## config.mk

```make
export PLATFORM = asap7
export DESIGN_NAME = shift_serializer_flat
export DESIGN_NICKNAME = d
export VERILOG_FILES = /design/src/rtl/shift_serializer_if.sv /design/src/rtl/shift_serializer.sv /design/src/flat_wrapper.sv
export SDC_FILE = /design/constraint.sdc
export NUM_CORES = 1
export LEC_CHECK = 0
export ABC_AREA = 1
export BUFFER_PORTS_ARGS = -buffer_cell BUFx2_ASAP7_75t_R
export CORE_UTILIZATION = 55
export CORNER = BC
export CTS_CLUSTER_SIZE = 10
export DETAILED_ROUTE_END_ITERATION = 8
export PLACE_DENSITY = 0.8
export SLEW_MARGIN = 15
export SYNTH_ARGS = -nofsm -noshare
export SYNTH_HDL_FRONTEND = slang
export SYNTH_SLANG_ARGS = --single-unit
```

## constraint.sdc

```tcl
# times in ps, capacitances in fF
create_clock -name clk -period 300 [get_ports clk]
set_input_delay 15 -clock clk [delete_from_list [all_inputs] [get_ports clk]]
set_output_delay 15 -clock clk [all_outputs]
set_load 3 [all_outputs]
```

## src/rtl/shift_serializer_if.sv

```systemverilog
// Handshake and serial-link signals between a word source, the serializer and
// the 4-bit bidirectional shift register it feeds.
interface shift_serializer_if #(
  parameter int WIDTH = 4
);
  logic             load;
  logic [WIDTH-1:0] data;
  logic             dir;
  logic             stall;
  logic             serout;
  logic             modeout;
  logic             shiften;
  logic             ready;
  logic             busy;
  logic             done;

  modport master (
    output load, data, dir, stall,
    input  serout, modeout, shiften, ready, busy, done
  );

  modport slave (
    input  load, data, dir, stall,
    output serout, modeout, shiften, ready, busy, done
  );
endinterface

```

## src/rtl/shift_serializer.sv

```systemverilog
// Parallel-in, serial-out transmitter: sends a WIDTH-bit word one bit per clock,
// ordered so the downstream shift register ends with out1..outN = data[WIDTH-1..0].
module shift_serializer #(
  parameter int WIDTH = 4,
  parameter int CW    = 3
) (
  input logic            clk,
  input logic            rst_n,
  shift_serializer_if.slave bus
);

  typedef enum logic [1:0] {
    IDLE  = 2'd0,
    SHIFT = 2'd1,
    DONE  = 2'd2
  } state_t;

  state_t           state;
  state_t           state_next;
  logic [WIDTH-1:0] shreg;
  logic [CW-1:0]    cnt;
  logic             ser_q;
  logic             mode_q;
  logic             accept;
  logic             advance;
  logic             last;

  assign accept  = (state == IDLE) && bus.load;
  assign advance = (state == SHIFT) && !bus.stall;
  assign last    = advance && (cnt == '0);

  always_ff @(posedge clk or negedge rst_n) begin
    if (!rst_n) begin
      state <= IDLE;
    end else begin
      state <= state_next;
    end
  end

  always_comb begin
    state_next = state;
    case (state)
      IDLE:    if (accept) state_next = SHIFT;
      SHIFT:   if (last)   state_next = DONE;
      DONE:    state_next = IDLE;
      default: state_next = IDLE;
    endcase
  end

  // The first bit is pulled out at the accepting edge, so shreg only ever holds
  // the bits still to be sent and ser_q is valid in the very next cycle.
  always_ff @(posedge clk or negedge rst_n) begin
    if (!rst_n) begin
      shreg  <= '0;
      cnt    <= '0;
      ser_q  <= 1'b0;
      mode_q <= 1'b0;
    end else if (accept) begin
      mode_q <= bus.dir;
      cnt    <= CW'(WIDTH - 1);
      if (bus.dir) begin
        ser_q <= bus.data[0];
        shreg <= bus.data >> 1;
      end else begin
        ser_q <= bus.data[WIDTH-1];
        shreg <= bus.data << 1;
      end
    end else if (last) begin
      ser_q <= 1'b0;
    end else if (advance) begin
      cnt <= cnt - 1'b1;
      if (mode_q) begin
        ser_q <= shreg[0];
        shreg <= shreg >> 1;
      end else begin
        ser_q <= shreg[WIDTH-1];
        shreg <= shreg << 1;
      end
    end
  end

  assign bus.serout  = ser_q;
  assign bus.modeout = mode_q;
  assign bus.shiften = advance;
  assign bus.ready   = (state == IDLE);
  assign bus.busy    = (state == SHIFT);
  assign bus.done    = (state == DONE);

endmodule

```

## src/flat_wrapper.sv

```systemverilog
// flat-port wrapper written by rule: the top's interface ports become plain ports
module shift_serializer_flat 
#(
  parameter int WIDTH = 4,
  parameter int CW    = 3
)
  (clk, rst_n, bus_load, bus_data, bus_dir, bus_stall, bus_serout, bus_modeout, bus_shiften, bus_ready, bus_busy, bus_done);
  shift_serializer_if #(.WIDTH(WIDTH)) bus_i ();
  input logic clk;
  input logic rst_n;
  input wire logic [$bits(bus_i.load)-1:0] bus_load;
  input wire logic [$bits(bus_i.data)-1:0] bus_data;
  input wire logic [$bits(bus_i.dir)-1:0] bus_dir;
  input wire logic [$bits(bus_i.stall)-1:0] bus_stall;
  output wire logic [$bits(bus_i.serout)-1:0] bus_serout;
  output wire logic [$bits(bus_i.modeout)-1:0] bus_modeout;
  output wire logic [$bits(bus_i.shiften)-1:0] bus_shiften;
  output wire logic [$bits(bus_i.ready)-1:0] bus_ready;
  output wire logic [$bits(bus_i.busy)-1:0] bus_busy;
  output wire logic [$bits(bus_i.done)-1:0] bus_done;
  assign bus_i.load = bus_load;
  assign bus_i.data = bus_data;
  assign bus_i.dir = bus_dir;
  assign bus_i.stall = bus_stall;
  assign bus_serout = bus_i.serout;
  assign bus_modeout = bus_i.modeout;
  assign bus_shiften = bus_i.shiften;
  assign bus_ready = bus_i.ready;
  assign bus_busy = bus_i.busy;
  assign bus_done = bus_i.done;
  shift_serializer #(.WIDTH(WIDTH), .CW(CW)) u_core (.clk(clk), .rst_n(rst_n), .bus(bus_i));
endmodule
```

==> impl_results.md, run 1 <==
* Fin Clk Skew at about 1.5 ps
* Initial core utilization at 59.1%
* First DRT Iteration DRCs at 10
* WL final at 200 um
* Adder-Cell Fraction of Synth Area at 0%
* Diode count at 0
* Period utilisation layout at 61.1%
* Synth cell types at 23
* Pwr dens at 26300 nW/um^2
* Detailed placer's ending HPWL at 169 um
* Clock Pin Slew Worst Setup and Hold Paths at 16 ps
* WL M4 at 11 um
* Largest net degree at the start of global routing at 14
* Slew headroom at 75.6%
* GPL Wtd Cong at 0.477
* Final hold vios at 0
* Most frequent cells in the layout: 20 x BUFx2, 17 x OAI21x1, 16 x NOR2x1, 13 x INVx1
* LEAKAGE at between 7 and 8 nW
* Crit Path Max Fanout at 13
* Port Buffers at 14
* Seq pwr share at 30.4%
* Crit path kind: flop to flop
* Pre-Repair DR Iteration Count at 2
* Synthesis Warnings at 1
* # rows at 17
* Die W at approximately 6.9 um
* Final instance area at 15.1 um^2
* CTS sink cnt at 11
* Status: finished, final reports clean
* CORE AREA at approximately 22 um^2
* WL/cell at 1.29 um
* Setup_tns at 0 ps
* Compound-gate portion of the synthesized area at 20.8%
* Later-pin clock latency in the skew report at 29 ps
* Max VDD drop at 9.05 mV
* Switch Pwr at 0.000202 W
* Hold crit path type: input pin to flop
* H-Tree Depth at 1
* Synth Register Bits at 11
* Vias per cell at 5.32
* Total power at 0.000396 W
* Clock Power Share at under 10%
* WL M2 at 75 um
* Via count at 824
* DRC viols at 0
* Die area at 47.2 um^2
* Setup Viol. Count Final at 0
* Sequential fraction of the synthesis area at between 30% and 40%
* Switch share at about half
* Total setup buffers inserted after CTS at 0
* RSZ-0062 raised after global routing: false
* WHS at about 1.3 ps
* Overflow after GRT at 0
* GRT Util Overall at 5.60%
* Share of layout cells above drive strength 1 at a little under a third
* Worst EP required at 316 ps
* Final #Nets at between 100 and 150
* Layout area overhead at 15.7%
* XOR/XNOR Fraction of Synth Area at 1.23%
* Syn_area_per_cell at 0.134 um^2
* CTS max path bufs at 2
* Mapped cell area at 13.0 um^2
* Worst Path Arrival at 199 ps
* CTS tree: built
* Max Cap Viol at 0
* Routed Antenna Nets at 0
* CTS Buf Count at 3
* Fmax at 5450 MHz
* Synthesized instance count at 97
* Placement Cell Area at 14.6 um^2
* Critical Path Source Type: flop
* Clock Root Buffer: BUFx2
* Internal power at slightly below 0.0002 W
* Fillers at 128
* M3 WL at 103 um
* Final max-slew violation count at 0
* Worst Tran Pin Value at between 70 and 80 ps
* Combinational power share at 60.4%
* Main combinational cell family by area after synthesis: simple AND/OR/NAND/NOR gates
* Most common cell after layout, fill and taps aside: BUFx2
* Crit path time final at 183 ps
* Die height at 6.87 um
* Vias in the first global route at roughly 860
* First-pass GRT wire length at roughly 350 um
* CP endpoint kind: flop
* Boundary pin count at 15
* Simple-gate portion of the synthesized area at 33.2%
==> cell families after synthesis <==
group	count (synthesis)
flip-flops	11
buffers and inverters	21
XOR/XNOR	1
other	1
AND/OR/NAND/NOR	39
AO/OA/AOI/OAI	24
==> power groups by stage <==
stage          Clock [W]  Sequential [W]  Combinational [W]
3_3_place_gp           0        0.000121           0.000236
2_1_floorplan          0       0.0000966           0.000255
4_1_cts        0.0000367        0.000120           0.000241
3_5_place_dp           0        0.000122           0.000240
5_1_grt        0.0000387        0.000122           0.000251
6_report       0.0000364        0.000120           0.000239
==> what timing repair did <==
action	in CTS	in global routing
hold endpoints to repair	11	0
resized for setup	0	0
hold buffers	2	0
==> per-stage QoR <==
stage | utilization (%) | worst slack [ps] | std cells
floorplan | - | 146 | 107
global placement | 66.4 | 122 | 149
detailed placement | 66.4 | 118 | 149
CTS | 68.3 | 117 | 155
global route | 68.3 | 112 | 155
finish | 68.3 | 117 | 155
==> cell usage after synthesis (all sizes together) <==
cell type  instances  area share [%]
AND2               4             2.7
AO21               3             2.1
AOI21              2             1.8
BUF                6             6.5
DFFASRHQN         11              32
INV               15             5.9
NAND2              9             6.9
NAND3              3             3.7
NOR2              20              15
NOR3               3             4.7
OA21               1            0.78
OA211              1            0.89
OAI21             17              15
TIEHI              1            0.34
XNOR2              1             1.2
==> path summary, 6_finish.rpt <==
check | depth (start not counted) | from | endpoint | slack (ps)
min in group asynchronous | 3 | rst_n | u_core.shreg[2] | 8
max in group asynchronous | 3 | rst_n | u_core.cnt[2] | 281
worst min-delay path | 3 | bus_data[2] | u_core.shreg[3] | 1
worst max register to register | 4 | u_core.state[1] | u_core.shreg[0] | 117
worst max-delay path | 4 | u_core.state[1] | u_core.shreg[0] | 117
worst min register to register | 3 | u_core.shreg[3] | u_core.shreg[3] | 48
==> sequential cells by signal, summed over array words and instances (netlist names) <==
register and flops:
u_core.bus.modeout 1, u_core.bus.serout 1, u_core.cnt 3, u_core.shreg 4
u_core.state 2
==> final cells by class <==
class	count	area [um^2]	area share, %
inverter	15	0.773	5.13
sequential	11	4.17	27.7
timing repair buffer	16	1.17	7.74
clock buffer	4	0.292	1.93
tap	34	0.991	6.58
tie	11	0.481	3.19
multi-input combinational	64	7.20	47.8
==> per-layer routing <==
metal | part of all wire [%] | up-vias | GRT usage, %
M7 | 0 | - | 0
M2 | 38 | 450 | 11.2
M3 | 52 | 29 | 11.9
M1 | - | 335 | -
M5 | 4.5 | 0 | 2.36
M4 | 5.5 | 10 | 1.80
M6 | 0 | 0 | 0
==> worst max-delay path: stages, from the launching register on <==
cell	delay, ps
DFFASRHQNx1	75
NAND2x2	15
NOR2x2	29
OAI21x1	30
OAI21x1	16
(Power assumes the default switching activity.)
==> inputs of run 2 (changes only) <==
==> constraint.sdc (replaced) <==
# times in ps, capacitances in fF
create_clock -name clk -period 170 [get_ports clk]
set_input_delay 8.5 -clock clk [delete_from_list [all_inputs] [get_ports clk]]
set_output_delay 8.5 -clock clk [all_outputs]
set_load 3 [all_outputs]
==> impl_results.md, run 2 (synthesis results as in run 1) <==
* Status: finished, final reports clean
* CTS Buf Count at 3
* Max FFs per register at 4
* Crit path kind: flop to flop
* LEAKAGE at 7.74 nW
* Setup Viol. Count Final at 0
* Final hold vios at 0
* CTS sink cnt at 11
* R2R setup slack at 8 ps
* Vias per cell at 5.19
* Detailed placer's ending HPWL at roughly 170 um
* Via count at 835
* Worst Tran Pin Value at roughly 65 ps
* Worst EP required at roughly 190 ps
* H-Tree Depth at 1
* Overflow after GRT at 0
* Later-pin clock latency in the skew report at slightly below 30 ps
* Most common cell after layout, fill and taps aside: BUFx2
* Worst Path Arrival at around 180 ps
* Max Cap Viol at 0
* Max stage delay on crit path at 43 ps
* Hold crit path type: input pin to flop
* GPL Wtd Cong at 0.473
* CP endpoint kind: flop
* Top flop regs: u_core.shreg: 4 flops, u_core.cnt: 3 flops, u_core.state: 2 flops
* Clock Root Buffer: BUFx2
* Cells along the critical path: BUFx6f > NAND2x2 > NOR2x2 > OAI21x1 > OAI21x1
* Slew headroom at 79.7%
* Min-Delay Endpoint: u_core.bus.modeout
* Fin Clk Skew at about 1.8 ps
* Port Buffers at 14
* DP Worst Slack at 2.48 ps
* Slowest library cell on the worst path: DFFASRHQNx1
* GRT Util Overall at 5.69%
* Worst hold stages at 2
* Die W at 6.87 um
* Crit Path Max Fanout at 13
* Layout area overhead at 20.5%
* Period utilisation layout at a little over nine tenths
* Die height at 6.87 um
* Critical hold path startpoint: bus_dir
* Routed Antenna Nets at 0
* CTS max path bufs at 2
* Final #Nets at around 140
* CTS tree: built
* First-pass GRT wire length at ~350 um
* CORE AREA at 22.1 um^2
* # rows at 17
* Crit path time final at approximately 160 ps
* Worst R2R End: u_core.shreg[1]
* Max VDD drop at about 14 mV
* RSZ-0062 raised after global routing: false
* WL/cell at 1.26 um
* Die area at 47.2 um^2
* Boundary pin count at 15
* Initial core utilization at 59.1%
* R2r startpoint: u_core.state[1]
* Final max-slew violation count at 0
* Setup ws final at 7.53 ps
* Buffers & Inverters on Critical Path at 1
* Share of layout cells above drive strength 1 at between 30% and 40%
* Clock Pin Slew Worst Setup and Hold Paths at 15 ps
* First DRT Iteration DRCs at 4
* Largest net degree at the start of global routing at 14
* Largest reg by FF count: u_core.shreg
* Fmax at 6160 MHz
* Critical Path Source Type: flop
* CP delay by family, top: compound AO/OA/AOI/OAI gates
* Most frequent cells in the layout: 21 x BUFx2, 17 x OAI21x1, 16 x NOR2x1, 13 x INVx1
* Total power at 0.000738 W
* Pwr dens at 47000 nW/um^2
* Diode count at 0
* Pre-Repair DR Iteration Count at 2
* Setup_tns at 0 ps
* WL final at 203 um
* Vias in the first global route at 808
* DRC viols at 0
* Crit path top cell by count: OAI21x1
* Worst R2R Path Depth at 5
## run 2: power by group
group | leakage (nW) | switching (W) | internal (W)
Sequential | 1.23 | 0.0000343 | 0.000145
Clock | 0.174 | 0.0000326 | 0.0000312
Combinational | 6.34 | 0.000298 | 0.000197
Total | 7.74 | 0.000365 | 0.000373
## run 2: layout make-up
type / count / area, um^2
multi-input cells: 64 / 7.20
fillers: 127 / 6.36
flip-flops and latches: 11 / 4.17
repair buffers: 22 / 1.79
well taps: 34 / 0.991
inverters: 15 / 0.773
tie cells: 11 / 0.481
clock buffers: 4 / 0.292
## run 2: timing repair
item,CTS,global route
hold buffers,3,0
hold endpoints to repair,12,0
resized for setup,0,0
setup endpoints to repair,0,6
setup buffers,0,1
## run 2: per-stage QoR
step	area [um^2]	hold slack, ps	utilization [%]	instances
after floorplan	13.5	-8.40	-	107
after global placement	15.0	13.3	68.2	153
after detailed placement	15.0	13.2	68.2	153
after CTS	15.6	0.352	70.5	160
after global routing	15.7	0.307	71.2	161
final	15.7	0.789	71.2	161
## run 2: worst max path at each step
stage / cells past startpoint / endpoint / slack (ps) / startpoint
2_1_floorplan: 6 / u_core.cnt[0] / 16 / u_core.state[1]
3_3_place_gp: 5 / u_core.cnt[0] / 6 / u_core.state[0]
3_5_place_dp: 5 / u_core.shreg[1] / 2 / u_core.state[0]
4_1_cts: 5 / u_core.cnt[0] / 0.5 / u_core.state[0]
5_1_grt: 5 / u_core.shreg[1] / 2 / u_core.state[1]
6_report: 5 / u_core.shreg[1] / 8 / u_core.state[1]
## run 2: layer usage
layer,routed length [um],up-vias,track usage (%)
M1,-,347,-
M2,78,450,12.9
M3,103,27,10.8
M4,13,11,1.89
M5,8,0,2.28
M6,0,0,0
M7,0,-,0
==> inputs of run 3 (changes only) <==
--- a/config.mk
+++ b/config.mk
@@ -7,10 +7,12 @@
 export LEC_CHECK = 0
 export ABC_AREA = 1
 export BUFFER_PORTS_ARGS = -buffer_cell BUFx2_ASAP7_75t_R
+export CORE_ASPECT_RATIO = 0.9
 export CORE_UTILIZATION = 55
 export CORNER = BC
 export CTS_CLUSTER_SIZE = 10
 export DETAILED_ROUTE_END_ITERATION = 8
+export GPL_TIMING_DRIVEN = 0
 export PLACE_DENSITY = 0.8
 export SLEW_MARGIN = 15
 export SYNTH_ARGS = -nofsm -noshare
==> impl_results.md, run 3 (synthesis results as in run 1) <==
* Status: complete, but fails checks
* Failing checks: hold timing
* Boundary pin count at 15
* # rows at 16
* Fin util at around three quarters
* Later-pin clock latency in the skew report at 31 ps
* Cells along the critical path: BUFx12f > INVx8 > NOR3x2 > NAND2x2 > OAI21x1 > OAI21x1
* WL M4 at ~15 um
* Overflow after GRT at 0
* Clock Root Buffer: BUFx2
* R2r startpoint: u_core.state[1]
* Period utilisation layout at 96.7%
* Placement Cell Area at 15.4 um^2
* Initial core utilization at 59.4%
* CORE AREA at 21.9 um^2
* Die W at roughly 7.1 um
* Slew headroom at between 80% and 90%
* First-pass GRT wire length at 363 um
* Total power at 0.000781 W
* Post-CTS Resized at 0
* Critical Path Source Type: flop
* Pre-Repair DR Iteration Count at 3
* H-Tree Depth at 1
* Layout area overhead at 23.5%
* Largest net degree at the start of global routing at 12
* Final #Nets at between 100 and 150
* CP delay by family, top: flip-flops
* Max VDD drop at approximately 17 mV
* Via count at 846
* Crit path time final at 164 ps
* Die area at about 47 um^2
* Post-CTS Hold Fix Bufs at 4
* Slowest library cell on the worst path: DFFASRHQNx1
* WL M2 at 71 um
* Setup ws final at 5.66 ps
* Setup_tns at 0 ps
* WHS at -0.819 ps
* Top flop regs: u_core.shreg: 4 flops, u_core.cnt: 3 flops, u_core.state: 2 flops
* Crit path top cell by count: OAI21x1
* DP Worst Slack at 10.2 ps
* Crit Path Max Fanout at 6
* WL/cell at 1.26 um
* LEAKAGE at 8.37 nW
* Stages on worst setup path at 6
* Total setup buffers inserted after CTS at 0
* Final instance area at between 15 and 20 um^2
* Worst R2R End: u_core.shreg[0]
* Buffers & Inverters on Critical Path at 2
* R2R setup slack at 6 ps
* DRC viols at 0
* Crit path kind: flop to flop
* Share of layout cells above drive strength 1 at 34.4%
* Largest reg by FF count: u_core.shreg
* Port Buffers at 13
* CTS Buf Count at 3
* Final hold vios at 6
* Max FFs per register at 4
* Fin Clk Skew at 2.47 ps
* Worst EP required at 187 ps
* Pwr dens at a little under 50000 nW/um^2
* CTS max path bufs at 2
* First DRT Iteration DRCs at 7
* Detailed placer's ending HPWL at ~170 um
* Final max-slew violation count at 0
* Highest metal used: M5
* Most common cell after layout, fill and taps aside: BUFx2
* Clock Pin Slew Worst Setup and Hold Paths at 19 ps
* CTS tree: built
* Worst Path Arrival at 181 ps
* Fillers at 120
* Hold crit path type: input pin to asynchronous set/reset pin
* Worst Tran Pin Value at 60.0 ps
* Fmax at 6090 MHz
* Vias in the first global route at 853
* Max Cap Viol at 0
* GPL Wtd Cong at 0.474
* WL final at 202 um
* Vias per cell at approximately 5.3
* Die height at roughly 6.6 um
* Diode count at 0
* Max stage delay on crit path at about 50 ps
* Worst R2R Path Depth at 6
* Setup Viol. Count Final at 0
* Most frequent cells in the layout: 22 x BUFx2, 17 x OAI21x1, 16 x NOR2x1, 13 x INVx1
* CP endpoint kind: flop
* RSZ-0062 raised after global routing: false
* CTS sink cnt at 11
* M3 WL at around 110 um
* GRT Util Overall at under 10%
* Routed Antenna Nets at 0
run 3: changes by cell type in the layout (fill, tap and decap cells not counted), sizes merged:
| cell | before | now |
|---|---|---|
| BUF | 26 | 27 |
run 3: per-stage QoR:
step           instances  hold WS, ps
2_1_floorplan        107        -8.40
6_report             160       -0.819
4_1_cts              160        0.451
5_1_grt              160        0.516
3_3_place_gp         152         13.2
3_5_place_dp         152         13.2
run 3: area by class of cell:
cell class                      instances  area [um^2]  share of cell area (%)
Clock buffer                            4        0.452                    2.81
Tie cell                               11        0.481                    2.99
Buffer                                  6        0.846                    5.25
Timing Repair Buffer                   17         1.24                    7.70
Sequential cell                        11         4.17                    25.9
Multi-Input combinational cell         64         7.20                    44.7
Tap cell                               32        0.933                    5.80
Inverter                               15        0.773                    4.80
run 3: worst max-delay path by stage:
| stage | start | endpoint | slack, ps |
|---|---|---|---|
| 2_1_floorplan | u_core.state[1] | u_core.cnt[0] | 16 |
| 3_5_place_dp | u_core.state[1] | u_core.shreg[2] | 10 |
| 6_report | u_core.state[1] | u_core.shreg[0] | 6 |
| 3_3_place_gp | u_core.state[1] | u_core.shreg[1] | 12 |
| 5_1_grt | u_core.state[1] | u_core.shreg[1] | 0.4 |
| 4_1_cts | u_core.state[1] | u_core.shreg[0] | 7 |
run 3: power by group:
group / internal (W) / leakage, nW / switching [W] / total, W
registers: 0.000144 / 1.23 / 0.0000259 / 0.000170
clock network: 0.0000632 / 0.359 / 0.0000373 / 0.000101
logic: 0.000205 / 6.78 / 0.000305 / 0.000510
run 3: per-layer routing:
metal / global-route usage (%) / vias up
M1: - / 349
M2: 13.0 / 456
M3: 13.1 / 33
M4: 2.14 / 8
M5: 1.30 / 0
M6: 0 / 0
M7: 0 / -
run 3: tightest hold or removal path, stage by stage:
cell   delay (ps)
BUFx2          10
BUFx2          11
BUFx2          24
